==> src/rtl/riscv_pkg.sv <==
// Shared fetch-stage types and constants. FETCH_MISALIGN_CHECK_EN adds the FAULT state.
package riscv_pkg;

  localparam int XLEN       = 32;
  localparam int OP_W       = 7;
  localparam int FUNCT3_W   = 3;
  localparam int FUNCT3_LSB = 12;
  localparam int FUNCT7B5   = 30;

  localparam logic [XLEN-1:0] NOP = 32'h0000_0013;

  typedef enum logic [2:0] {
    FETCH = 3'd0,
    WAIT  = 3'd1,
    HOLD  = 3'd2,
`ifdef FETCH_MISALIGN_CHECK_EN
    DRAIN = 3'd3,
    FAULT = 3'd4
`else
    DRAIN = 3'd3
`endif
  } fetch_state_e;

endpackage

==> src/rtl/pc_next.sv <==
// Next-PC selection: flush_pc over retire target over hold. With FETCH_MISALIGN_CHECK_EN a
// misaligned new PC is reported instead of being forced to word alignment.
module pc_next
  import riscv_pkg::*;
(
  input  logic [XLEN-1:0] pc_i,
  input  logic            retire_i,
  input  logic            pc_src_i,
  input  logic [XLEN-1:0] pc_target_i,
  input  logic            flush_i,
  input  logic [XLEN-1:0] flush_pc_i,
  output logic [XLEN-1:0] pc_plus4_o,
  output logic            load_o,
  output logic [XLEN-1:0] next_pc_o
`ifdef FETCH_MISALIGN_CHECK_EN
  ,
  output logic            misaligned_o
`endif
);

  logic [XLEN-1:0] raw_pc;

  // Plain modulo-2^32 add, so 32'hFFFF_FFFC wraps to zero.
  assign pc_plus4_o = pc_i + XLEN'(4);
  assign load_o     = flush_i | retire_i;

  // NOTE: every always_comb output gets a default first so no path infers a latch.
  always_comb begin
    raw_pc = pc_i;
    if (flush_i) begin
      raw_pc = flush_pc_i;
    end else if (retire_i) begin
      raw_pc = pc_src_i ? pc_target_i : pc_plus4_o;
    end
  end

`ifdef FETCH_MISALIGN_CHECK_EN
  assign next_pc_o    = raw_pc;
  assign misaligned_o = load_o && (raw_pc[1:0] != 2'b00);
`else
  assign next_pc_o    = raw_pc & ~XLEN'(3);
`endif

endmodule

==> src/rtl/instr_fetch.sv <==
// Single-outstanding instruction fetch stage with decode handshake and flush redirect.
// Optional misaligned-target fault checking under FETCH_MISALIGN_CHECK_EN.
module instr_fetch
  import riscv_pkg::*;
#(
  parameter logic [XLEN-1:0] RESET_PC = 32'h0000_0000
) (
  input  logic                clk,
  input  logic                reset,
  output logic                imem_req,
  output logic [XLEN-1:0]     imem_addr,
  input  logic                imem_ack,
  input  logic [XLEN-1:0]     imem_rdata,
  output logic                instr_valid,
  input  logic                instr_ready,
  output logic [XLEN-1:0]     instr,
  output logic [OP_W-1:0]     op,
  output logic [FUNCT3_W-1:0] funct3,
  output logic                funct7b5,
  output logic [XLEN-1:0]     pc,
  output logic [XLEN-1:0]     pc_plus4,
  input  logic                PCSrc,
  input  logic [XLEN-1:0]     PCTarget,
  input  logic                flush,
  input  logic [XLEN-1:0]     flush_pc,
  output logic                fetch_fault
);

  fetch_state_e    state_q, state_d;
  logic [XLEN-1:0] pc_q;
  logic [XLEN-1:0] instr_q, instr_d;
  logic [XLEN-1:0] next_pc;
  logic            retire;
  logic            pc_load;
`ifdef FETCH_MISALIGN_CHECK_EN
  logic            fault_q;
  logic            misaligned;
`endif

  assign retire = (state_q == HOLD) && instr_ready;

  pc_next u_pc_next (
    .pc_i        (pc_q),
    .retire_i    (retire),
    .pc_src_i    (PCSrc),
    .pc_target_i (PCTarget),
    .flush_i     (flush),
    .flush_pc_i  (flush_pc),
    .pc_plus4_o  (pc_plus4),
    .load_o      (pc_load),
    .next_pc_o   (next_pc)
`ifdef FETCH_MISALIGN_CHECK_EN
    ,
    .misaligned_o(misaligned)
`endif
  );

  always_comb begin
    state_d = state_q;
    instr_d = instr_q;
    case (state_q)
      FETCH: state_d = flush ? FETCH : WAIT;
      WAIT: begin
        if (imem_ack) begin
          // A flushed response is dropped; the old instr stays but is never presented.
          if (!flush) instr_d = imem_rdata;
          state_d = flush ? FETCH : HOLD;
        end else if (flush) begin
          state_d = DRAIN;
        end
      end
      HOLD:  if (flush || instr_ready) state_d = FETCH;
      DRAIN: if (imem_ack) state_d = FETCH;
`ifdef FETCH_MISALIGN_CHECK_EN
      FAULT: if (flush) state_d = FETCH;
`endif
      default: state_d = FETCH;
    endcase
`ifdef FETCH_MISALIGN_CHECK_EN
    if (misaligned) state_d = FAULT;
`endif
  end

  // NOTE: sequential state uses non-blocking assignments so all registers update together.
  always_ff @(posedge clk) begin
    if (reset) begin
      state_q <= FETCH;
      pc_q    <= RESET_PC;
      instr_q <= NOP;
    end else begin
      state_q <= state_d;
      instr_q <= instr_d;
      if (pc_load) pc_q <= next_pc;
    end
  end

`ifdef FETCH_MISALIGN_CHECK_EN
  always_ff @(posedge clk) begin
    if (reset) begin
      fault_q <= 1'b0;
    end else if (misaligned) begin
      fault_q <= 1'b1;
    end
  end
  assign fetch_fault = fault_q;
`else
  assign fetch_fault = 1'b0;
`endif

  // Reset masks the request so memory never sees a fetch during the reset cycle.
  assign imem_req    = !reset && ((state_q == FETCH) || (state_q == WAIT));
  assign imem_addr   = pc_q;
  assign instr_valid = !reset && (state_q == HOLD);

  assign instr    = instr_q;
  assign op       = instr_q[OP_W-1:0];
  assign funct3   = instr_q[FUNCT3_LSB +: FUNCT3_W];
  assign funct7b5 = instr_q[FUNCT7B5];
  assign pc       = pc_q;

endmodule

==> config.mk <==
export PLATFORM = ihp-sg13g2
export DESIGN_NAME = instr_fetch
export DESIGN_NICKNAME = d
export VERILOG_FILES = /design/src/rtl/riscv_pkg.sv /design/src/rtl/pc_next.sv /design/src/rtl/instr_fetch.sv
export SDC_FILE = /design/constraint.sdc
export NUM_CORES = 1
export LEC_CHECK = 0
export BUFFER_PORTS_ARGS = -buffer_cell sg13g2_buf_2
export CAP_MARGIN = 20
export CORE_UTILIZATION = 50
export DETAILED_ROUTE_END_ITERATION = 8
export GPL_ROUTABILITY_DRIVEN = 0
export PLACE_DENSITY = 0.93
export SYNTH_ARGS = -nofsm -noshare
export SYNTH_HDL_FRONTEND = slang
export SYNTH_HIERARCHICAL = 1
export SYNTH_SLANG_ARGS = --single-unit
==> constraint.sdc <==
create_clock -name clk -period 2.5 [get_ports clk]
set_input_delay 0.75 -clock clk [delete_from_list [all_inputs] [get_ports clk]]
set_output_delay 0.75 -clock clk [all_outputs]
set_load 0.1 [all_outputs]
After elaboration in Yosys (flattened, before gate mapping) --
Index checks and enable logic that the tools add are counted.
Word-level totals: word-level logic and storage cells 33, register bits 65, input port bits 102, output and inout port bits 142
Operators by class: reductions and logical operators 11, multiplexer cells 10, bitwise operators 2, add/sub/neg operators 1, equality and inequality tests 6
Operator list (number):
- two-way mux 32 bit | 3
- adder 32 x 3 -> 32 bit (second input constant) | 1
- two-way mux 3 bit | 4
- case mux 3 bit (4 select lines) | 1
- equality test 3 x 2 -> 1 bit (second input constant) | 2
- AND reduction 3 bit | 2
- equality test 3 x 1 -> 1 bit (second input constant) | 1
- logical AND 1 bit | 3
- zero test 3 bit | 1
- inequality test 3 bit (second input constant) | 1
- logical OR 1 bit | 2
- two-way mux 2 bit | 1
- inequality test 2 x 1 -> 1 bit (second input constant) | 1
- inequality test 2 bit (second input constant) | 1
- AND reduction 2 bit | 1
- nonzero test 2 bit | 1
- zero test 1 bit | 1
- two-way mux 1 bit | 1
- inverter 1 bit | 1
- OR 1 bit | 1

Depth between registers and ports, before layout --
Gate-level depths: netlist (run 1).
word-level depth 4, mapped depth 10, mapped depth without buffers 9

Modules after synthesis --
The synthesis (run 1) kept the hierarchy.
By module, submodules not included:
- instr_fetch | times used 1, cells an instance 345, seq. area each 3233.3 µm², area each 5989.3 µm²
- pc_next | times used 1, cells an instance 243, seq. area each 0.0 µm², area each 2533.8 µm²

Least setup slack after synthesis (run 1) --
OpenSTA, ideal clock, no wires.
path type register to output, from register pc_q[2], in the netlist imem_addr[2], to output pc_plus4[16], data required time 1.750 ns, buffers on the path 3, slack -0.148 ns, cell stages (with the launch flop) 8, data arrival time 1.898 ns, cell sequence dfrbpq_1 -> buf_8 -> and3_1 -> and4_1 -> buf_8 -> buf_16 -> nand3_1 -> xnor2_1
Between the ends: cells in the longest elaborated chain, start to end 1
RTL lines:
- from (decl) | RTL line instr_fetch.sv:30 | logic [XLEN-1:0] pc_q;
- from (signal assigned) | RTL line instr_fetch.sv:93 | if (pc_load) pc_q <= next_pc;
- adder 32 x 3 -> 32 bit | RTL line pc_next.sv:24 | assign pc_plus4_o = pc_i + XLEN'(4);
- to (decl) | RTL line instr_fetch.sv:21 | output logic [XLEN-1:0] pc_plus4,
Every way passes these cells.

Final worst setup path (run 1) --
from register pc_q[4], in the netlist imem_addr[4], to output pc_plus4[19]
Same word-level chain as after synthesis.

==> results.toml, run 1 <==
[critical_path]
cp.depth = 6
crit_family = "simple AND/OR/NAND/NOR gates"
cp_slowest_stage_delay_ns = 0.28
ff2ff_setup_slack_ns = 0.89
cpMaxStageDelayCell = "and4_2"
rr_worst_depth = 8
cp-start-kind = "register"
crit_buf_inv = 2
required_ns = 1.75
timing.rr.start = "state_q[1]"
worstSetupPathType = "reg -> out"
crit_chain = "and3_1 > and4_2 > buf_1 > nand4_1 > xnor2_1 > buf_8"
critPathArrivalTime_ns = 1.66
r2r-end = "imem_addr[28]"
startpoint = "imem_addr[4]"
worstSetupEndpoint = "pc_plus4[19]"
crit_path_max_fanout = 8
crit_path_end_kind = "primary output"

[min_path]
hp-class = "reg -> reg"

[detailed_routing]
drtPass1Iterations = 4
wl_metal4_microns = 496
top_layer_used = "Metal5"
drc_errors = 0
vias = 4756
wl_metal2_microns = 11200
antenna_left = 0
drt-total-wl_microns = 21400
metal3_length_microns = 9680
wl_per_cell_microns = 23.9
viasPerCell = 5.30
drtIter0Drc = 288

[global_route]
grt_usage_pct = 9.99
grt_pass1_wl_microns = 31100
antenna_found_initial = 0
grt_pass1_vias = 4665
overflow = 0
grt_start_max_net_pins = 17

[sta]
rsz0062_at_grt = "yes"
min_period_over_period_pct = 96.2
drv_fanout = 1
fin_crit_ns = 2.41
tns_ns = 0
max_slew_margin_pct = 90.3
fin_skew_ns = 0.00359
hold_viol = 0
final-max-slew-violation-count = 0
max_freq_mhz = 416
setup_viol = 0
worst_pin_slew_ns = 0.242

[synth]
synth_comb_area_leader = "simple AND/OR/NAND/NOR gates"
synth_cell_types = 32
synthXorXnorAreaFrac_pct = 4.94
synth.avg_cell_area_sq_um = 14.5
synth_warnings = 4
synthMuxAreaShare_pct = 6.64
ys_seq_area_share_pct = 37.9
synthCells = 588
ys_ff_latch = 66
synth_flop_cell = "dfrbpq_1"
yosys.area_share.simple_pct = 23.1
synth_compound_gate_area_share_pct = 16.0
synth_area_sq_mm = 0.00852

[clocking]
cts-root-buf = "buf_4"
cts_buffers = 17
cts_buffer_depth = 2
cts_hold_buf = 0
htreeDepth = 4
cts_tree = "built"
insertion_delay_ns = 0.32
cts_sinks = 66
clk_pin_slew_ns = 0.03

[die]
die_area_sq_mm = 0.0274
taps = 0
fp.dieH_microns = 166
num_rows = 34
core_sq_mm = 0.0167
die_w_microns = 166
initial_core_util_pct = 51.0
ios = 244

[final_layout]
final_cells = 898
nFillCells = 860
post-route-cell-area_sq_mm = 0.0113
final_nets = 988
drive_gt1_share_pct = 31.8
area_growth_pct = 33.0
diodes = 0

[power]
ir_drop_mv = 5.59
p_leak_uw = 0.406
power_density_mw_per_mm2 = 262

[place]
dp_hpwl_microns = 17600
port-buffer-count = 238
postPlaceCellArea_sq_mm = 0.0108
dp_cells = 865

[outcome]
violations = "fanout limit"
status = "finished, violations left"

[flow_run]
drv_cap = 0
-- per-stage QoR --
step	worst slack (ns)	utilization, %	hold slack, ns	power, uW
after floorplan	0.00124	-	0.302	2010
final	0.0943	67.8	0.336	2970
after CTS	0.000229	67.4	0.337	2980
after detailed placement	0.362	64.6	0.326	2160
after global routing	-0.0347	67.8	0.359	3070
after global placement	0.365	64.6	0.316	2150
-- cells in the final DEF (no fill, tap or decap), drive strengths merged --
cell type	netlist	final
a21o	26	26
a21oi	44	44
a221oi	5	5
a22oi	26	26
and2	9	9
and3	2	2
and4	7	7
buf	92	322
dfrbpq	66	66
inv	11	25
mux2	31	31
nand2	66	66
nand2b	36	36
nand3	12	12
nand4	10	10
nor2	10	10
nor2b	63	63
nor3	4	4
nor4	1	1
o21ai	31	31
or2	4	4
tiehi	1	66
tielo	2	3
xnor2	26	26
xor2	3	3
-- worst min-delay path: cells and delay by family (launching register included) --
kind            cells  cell delay (ns)
compound gates      1             0.06
flops               1             0.19
simple gates        1             0.05
-- where the power goes --
group / switching, uW / total, uW / internal (uW)
clock network: 316 / 814 / 497
registers: 29.9 / 1510 / 1480
logic: 469 / 649 / 179
total: 815 / 2970 / 2150
-- routing by layer --
| layer | vias to the layer above | global-route usage [%] |
|---|---|---|
| Metal1 | 2532 | - |
| Metal2 | 2122 | 25.1 |
| Metal3 | 100 | 15.8 |
| Metal4 | 2 | 0.135 |
| Metal5 | - | 0 |
-- layout make-up --
cell class	instances	area (sq um)	area share, %
clock buffers	17	392	3.46
clock inverters	14	76.2	0.672
multi-input cells	416	4330	38.2
repair buffers	305	2700	23.8
inverters	11	59.9	0.528
tie cells	69	501	4.42
flip-flops and latches	66	3270	28.8
-- synth_stat cells (2+ instances only) --
library cell  number  share of area [%]
and3_1             2               0.30
o21ai_1           31                3.3
buf_2              8               0.85
nand4_1           10                1.3
buf_16             4                2.1
inv_1             11               0.70
xnor2_1           26                4.4
a21oi_1           44                4.7
a21o_1            26                3.9
a221oi_1           5               0.85
a22oi_1           26                3.3
nand2_1           66                5.6
nand3_1           12                1.3
mux2_1            29                6.2
xor2_1             3               0.51
nand2b_1          36                3.8
and2_1             8               0.85
or2_1              4               0.43
mux2_2             2               0.47
nor2b_1           63                6.7
and4_1             7                1.2
dfrbpq_1          66                 38
buf_1             77                6.6
buf_8              3               0.83
nor2_1             9               0.77
tielo              2               0.17
nor3_1             3               0.32
-- state kept, by name, summed over array words and instances, names as in the netlist --
signal and cells:
state_q 2, imem_addr 32, instr 32
-- worst min path at each step --
stage                   from       endpoint  depth (start not counted)
6_report        imem_addr[1]   imem_addr[1]                          2
3_5_place_dp    imem_addr[0]   imem_addr[0]                          2
4_1_cts         imem_addr[0]   imem_addr[0]                          2
2_1_floorplan     state_q[0]     state_q[0]                          2
3_3_place_gp    imem_addr[1]   imem_addr[1]                          2
5_1_grt        imem_addr[20]  imem_addr[20]                          2
-- timing repair --
item	4_1_cts	5_1_grt
resized for setup	0	9
setup endpoints to repair	0	17
setup buffers	0	2
-- logic make-up after synthesis --
kind of cell	Yosys count
AO/OA/AOI/OAI	132
XOR/XNOR	29
buffers and inverters	103
flip-flops	66
multiplexers	31
other	3
AND/OR/NAND/NOR	224
Power figures use the tool's default switching activity.
==> inputs of run 2 (changes only) <==
ABC_AREA = 1   (was unset)
GPL_TIMING_DRIVEN = 1   (was unset)
PLACE_DENSITY = 0.94   (was 0.93)
==> run 2 against run 1 <==
  * The run ends with fanout limit, setup timing unresolved
  * First-iteration DRC count rose by 68%
  * Cell count rose by 13%
  * Global-route usage rose by 2.6 points
  * Synthesized cell count rose by 8.7%
  * Critical path depth rose by 12
  * Clock skew rose by 0.0048 ns
  * Via count rose by 16%
  * Fmax fell by 30%
  * Sequential cell count did not move
  * Clock power rose by 2%
  * Critical endpoint is now pc_plus4[28]
  * Largest cell class is now buffers
==> results.toml, run 2 <==
[outcome]
status = "finished, violations left"
violations = "fanout limit, setup timing"

[die]
initial_core_util_pct = 51.0
taps = 0
num_rows = 33
core_sq_mm = 0.0157
die_area_sq_mm = 0.0262
ios = 244
fp.dieH_microns = 162
die_w_microns = 162

[synth]
synthCells = 639
synth_largest_area_cell = "dfrbpq_1"
synth_area_sq_mm = 0.00803
synth.top_cell.area_share_pct = 40.3
synth_area_leaders = "dfrbpq_1 40%, o21ai_1 8.8%, nor2_1 8.2%, buf_1 7.6%, nand2_1 6.4%"
synthMostInstantiatedCell = "nor2_1"
synth_cell_types = 25
synth_flop_cell = "dfrbpq_1"
synth_common_cells = "91 x nor2_1, 84 x buf_1, 78 x o21ai_1"
ys_ff_latch = 66
synth_warnings = 4
synth.avg_cell_area_sq_um = 12.6
ys_seq_area_share_pct = 40.3

[detailed_routing]
wl_metal4_microns = 1890
drt-total-wl_microns = 25300
drc_errors = 0
drtPass1Iterations = 4
vias = 5531
antenna_left = 0
wl_metal2_microns = 12600
wl_per_cell_microns = 25.0
viasPerCell = 5.45
drtIter0Drc = 483
metal3_length_microns = 10900

[clocking]
cts_sinks = 66
cts-root-buf = "buf_4"
cts_buffer_depth = 2
htreeDepth = 4
insertion_delay_ns = 0.33
clk_pin_slew_ns = 0.03
cts_buffers = 17
cts_tree = "built"

[sta]
rsz0062_at_grt = "yes"
hold_viol = 0
fin_skew_ns = 0.00844
setup_ws_ns = -0.958
final-max-slew-violation-count = 0
worst_pin_slew_ns = 0.237
max_slew_margin_pct = 90.5
setup_viol = 23
min_period_over_period_pct = 138
fin_crit_ns = 3.46
max_freq_mhz = 289
drv_fanout = 1

[power]
ir_drop_mv = 3.82
p_leak_uw = 0.329
power_density_mw_per_mm2 = 278
power_uw = 3410

[critical_path]
cp-start-kind = "register"
rr_worst_depth = 32
r2r-end = "imem_addr[30]"
crit_path_end_kind = "primary output"
timing.rr.start = "imem_addr[2]"
worstSetupPathType = "reg -> out"
crit_path_max_fanout = 4
critPathArrivalTime_ns = 2.71
ff2ff_setup_slack_ns = -0.85
required_ns = 1.75

[final_layout]
diodes = 0
post-route-cell-area_sq_mm = 0.0123
drive_gt1_share_pct = 30.9
fin_util_pct = 77.8
area_growth_pct = 52.6
final_cell_mix = "229 x buf_2, 111 x buf_1, 88 x nor2_1"
nFillCells = 661
final_nets = 1103
layout_commonest_cell = "buf_2"

[min_path]
hp-class = "reg -> reg"
whs_endpoint = "instr[7]"
min_path_cells = 2
min-delay-start = "instr[7]"

[global_route]
grt_start_max_net_pins = 17
antenna_found_initial = 0
overflow = 0
grt_pass1_vias = 5319
grt_usage_pct = 12.6
grt_pass1_wl_microns = 37700

[place]
dp_hpwl_microns = 19000
postPlaceCellArea_sq_mm = 0.0113
port-buffer-count = 238

[flow_run]
drv_cap = 0
-- run 2: cell types whose count changed after synthesis, moves of 9 or more --
| cell | change |
|---|---|
| nand2b_1 | -36 |
| nor2b_1 | -53 |
| xnor2_1 | -16 |
| a21o_1 | -26 |
| nand3_1 | +9 |
| mux2_1 | -29 |
| nor2_1 | +82 |
| nand3b_1 | +29 |
| o21ai_1 | +47 |
| inv_1 | +62 |
-- run 2: where the power goes --
group / switching [uW] / internal (uW)
registers: 42.7 / 1500
logic: 753 / 278
clock network: 329 / 503
total: 1130 / 2280
-- run 2: kinds of logic after synthesis --
logic type      count (synthesis)  synth area share (%)
xor+xnor                       16                  2.89
flops                          66                  40.3
simple gates                  242                  25.7
buf+inv                       162                  13.4
other cells                     3                 0.271
compound gates                150                  17.5
-- run 2: timing repair --
item / CTS / global route
gates resized for setup: 23 / 26
setup buffers: 40 / 17
hold buffers: 0 / 0
pin swaps: 8 / 16
endpoints found under the setup margin: 16 / 32
-- run 2: worst max-delay path, cell delays in order, from the launching register on --
cell and delay [ns]:
dfrbpq_2 0.19, nand2_2 0.06, nor3_2 0.13, nand4_1 0.20, nor3_2 0.15, nand4_1 0.18, nor3_2 0.14, nand4_1 0.11
buf_2 0.12, nor3_2 0.12, nand4_1 0.18, buf_2 0.14, nor3_2 0.12, buf_8 0.11, buf_8 0.07, nand2_2 0.05
xnor2_1 0.09, buf_2 0.13, buf_16 0.10
-- run 2: worst max-delay path by stage --
stage,startpoint,to,slack (ns),depth (start not counted)
global route,imem_addr[2],pc_plus4[28],-1.09,18
floorplan,imem_addr[2],pc_plus4[28],-1.18,12
finish,imem_addr[2],pc_plus4[28],-0.96,18
CTS,imem_addr[3],pc_plus4[28],-0.66,17
global placement,imem_addr[4],pc_plus4[29],-0.19,14
detailed placement,imem_addr[4],pc_plus4[29],-0.36,14
-- run 2: metal layers --
metal | track usage, % | part of all wire, %
Metal2 | 32.6 | 50
Metal3 | 19.0 | 43
Metal4 | 0.417 | 7.5
Metal5 | 0 | 0.047
-- run 2: area by class of cell --
cell class | count | area (sq um) | share of cell area (%)
Clock buffer | 18 | 399 | 3.26
Timing Repair Buffer | 365 | 3840 | 31.3
Multi-Input combinational cell | 408 | 3790 | 30.9
Inverter | 74 | 412 | 3.36
Sequential cell | 66 | 3240 | 26.5
Tie cell | 69 | 501 | 4.09
Clock inverter | 14 | 76.2 | 0.622
-- run 2: per-stage QoR --
| stage | TNS, ns | instances | hold slack (ns) | setup WS (ns) |
|---|---|---|---|---|
| 2_1_floorplan | -18.71 | 705 | 0.315 | -1.18 |
| 3_3_place_gp | -0.934 | 944 | 0.298 | -0.190 |
| 3_5_place_dp | -2.25 | 944 | 0.301 | -0.357 |
| 4_1_cts | -8.67 | 1016 | 0.311 | -0.662 |
| 5_1_grt | -14.50 | 1014 | 0.323 | -1.09 |
| 6_report | -11.49 | 1014 | 0.308 | -0.958 |
==> inputs of run 3 (changes only) <==
REMOVE_ABC_BUFFERS = 1   (was unset)
==> run 3 against run 2 <==
  * Cell count rose by 1.8%
  * The run still ends with fanout limit, setup timing unresolved
  * Critical path type unchanged
  * Combinational power rose by 6%
  * Clock power rose by 1%
==> results.toml, run 3 (synthesized netlist as in run 2, its figures left out) <==
[global_route]
grt-busiest-layer = "Metal2"
antenna_found_initial = 0
grt_pass1_vias = 5577
grt_use_metal3_pct = 21.4
grt_pass1_wl_microns = 42100
overflow = 0
use_metal2_pct = 36.4
grt_usage_pct = 14.4
grt_start_max_net_pins = 17
metal4_usage_pct = 1.88

[final_layout]
drive_gt1_share_pct = 30.3
final_cell_mix = "230 x buf_2, 128 x buf_1, 88 x nor2_1"
final_nets = 1122
layout_commonest_cell = "buf_2"
fin_util_pct = 79.0
area_growth_pct = 54.9
diodes = 0
nFillCells = 615

[power]
p_sw_uw = 1190
p_seq_share_pct = 44.5
ir_drop_mv = 5.55
power_uw = 3480
p_comb_share_pct = 31.3
p_clk_share_pct = 24.2
p_int_uw = 2290
p_leak_uw = 0.327
power_density_mw_per_mm2 = 280
swShare_pct = 34.3

[clocking]
cts_sinks = 66
cts-root-buf = "buf_4"
clk_pin_slew_ns = 0.03
cts_buffers = 17
htreeDepth = 4
cts_buffer_depth = 2
cts_hold_buf = 0
cts_tree = "built"
insertion_delay_ns = 0.34

[die]
taps = 0
num_rows = 33
initial_core_util_pct = 51.0
fp.dieH_microns = 162
ios = 244
die_area_sq_mm = 0.0262
die_w_microns = 162
core_sq_mm = 0.0157

[min_path]
hp-class = "reg -> reg"

[critical_path]
cpMostUsedCell = "nor3_2"
worstSetupEndpoint = "pc_plus4[28]"
crit_path_max_fanout = 4
cp_slowest_stage_delay_ns = 0.21
cpMaxStageDelayCell = "dfrbpq_1"
cp-start-kind = "register"
startpoint = "imem_addr[3]"
ff2ff_setup_slack_ns = -1.02
critPathArrivalTime_ns = 2.89
crit_path_end_kind = "primary output"
crit_chain = "nand2_2 > nor3_2 > nand4_1 > buf_2 > nor3_2 > nand4_1 > buf_2 > nor3_2 > nand4_1 > nor3_2 > nand4_1 > buf_2 > nor3_2 > buf_8 > buf_8 > nand2_2 > xnor2_1 > buf_16"
required_ns = 1.75
r2r-end = "imem_addr[31]"
worstSetupPathType = "reg -> out"
rr_worst_depth = 33
timing.rr.start = "imem_addr[3]"

[place]
dp_hpwl_microns = 19600
dp_slack_ns = -0.314
port-buffer-count = 238

[sta]
setup_ws_ns = -1.14
tns_ns = -19.02
setup_viol = 33
rsz0062_at_grt = "yes"
fin_crit_ns = 3.64
hold_viol = 0
drv_fanout = 1
fin_hold_ws_ns = 0.306
worst_pin_slew_ns = 0.493
min_period_over_period_pct = 146
final-max-slew-violation-count = 0
fin_skew_ns = 0.0108
max_freq_mhz = 275
max_slew_margin_pct = 80.3

[detailed_routing]
drtPass1Iterations = 5
antenna_left = 0
wl_metal4_microns = 5430
drt-total-wl_microns = 32500
drc_errors = 0
metal3_length_microns = 13300
wl_metal2_microns = 13600
wl_per_cell_microns = 31.5
viasPerCell = 6.13
drtIter0Drc = 660
vias = 6326

[outcome]
violations = "fanout limit, setup timing"
status = "finished, violations left"

[flow_run]
drv_cap = 0
run 3: layer usage:
metal,part of all wire (%),vias to the layer above
Metal1,-,2779
Metal2,42,2831
Metal3,41,671
Metal4,17,45
Metal5,0.67,-
run 3: what timing repair did:
item,in CTS,in global routing
setup buffers,29,25
pin swaps,10,23
cloned,0,0
resized for setup,15,34
endpoints found under the setup margin,21,34
run 3: final cells by class:
cell class	count	area, sq um	area share, %
inverters	74	412	3.31
flip-flops and latches	66	3240	26.0
tie cells	69	501	4.02
clock buffers	17	392	3.15
multi-input cells	408	3810	30.6
clock inverters	14	76.2	0.612
repair buffers	384	4020	32.3
run 3: critical path, delay by kind of cell, from the launching register on:
family / cells / cell delay (ns)
flip-flops: 1 / 0.21
buffers and inverters: 6 / 0.73
XOR/XNOR: 1 / 0.18
AND/OR/NAND/NOR: 11 / 1.41
run 3: how the worst min path moves through the flow:
stage | from | endpoint | slack (ns) | cells after the start
floorplan | state_q[0] | state_q[0] | 0.31 | 2
global placement | instr[17] | instr[17] | 0.30 | 2
detailed placement | instr[28] | instr[28] | 0.30 | 2
CTS | instr[28] | instr[28] | 0.31 | 2
global route | instr[22] | instr[22] | 0.32 | 2
finish | instr[17] | instr[17] | 0.31 | 2
run 3: metrics by stage:
| stage | std cells | cell area [sq um] |
|---|---|---|
| 2_1_floorplan | 617 | 7840 |
| 3_3_place_gp | 953 | 11400 |
| 3_5_place_dp | 954 | 11400 |
| 4_1_cts | 1012 | 12100 |
| 5_1_grt | 1032 | 12400 |
| 6_report | 1032 | 12400 |
run 3: power groups by stage:
| stage | combinational, uW | clock, uW | sequential, uW |
|---|---|---|---|
| after floorplan | 308 | 0 | 1910 |
| after global placement | 987 | 0 | 1550 |
| after detailed placement | 1000 | 0 | 1550 |
| after CTS | 1020 | 829 | 1540 |
| after global routing | 1120 | 895 | 1550 |
| final | 1090 | 843 | 1550 |
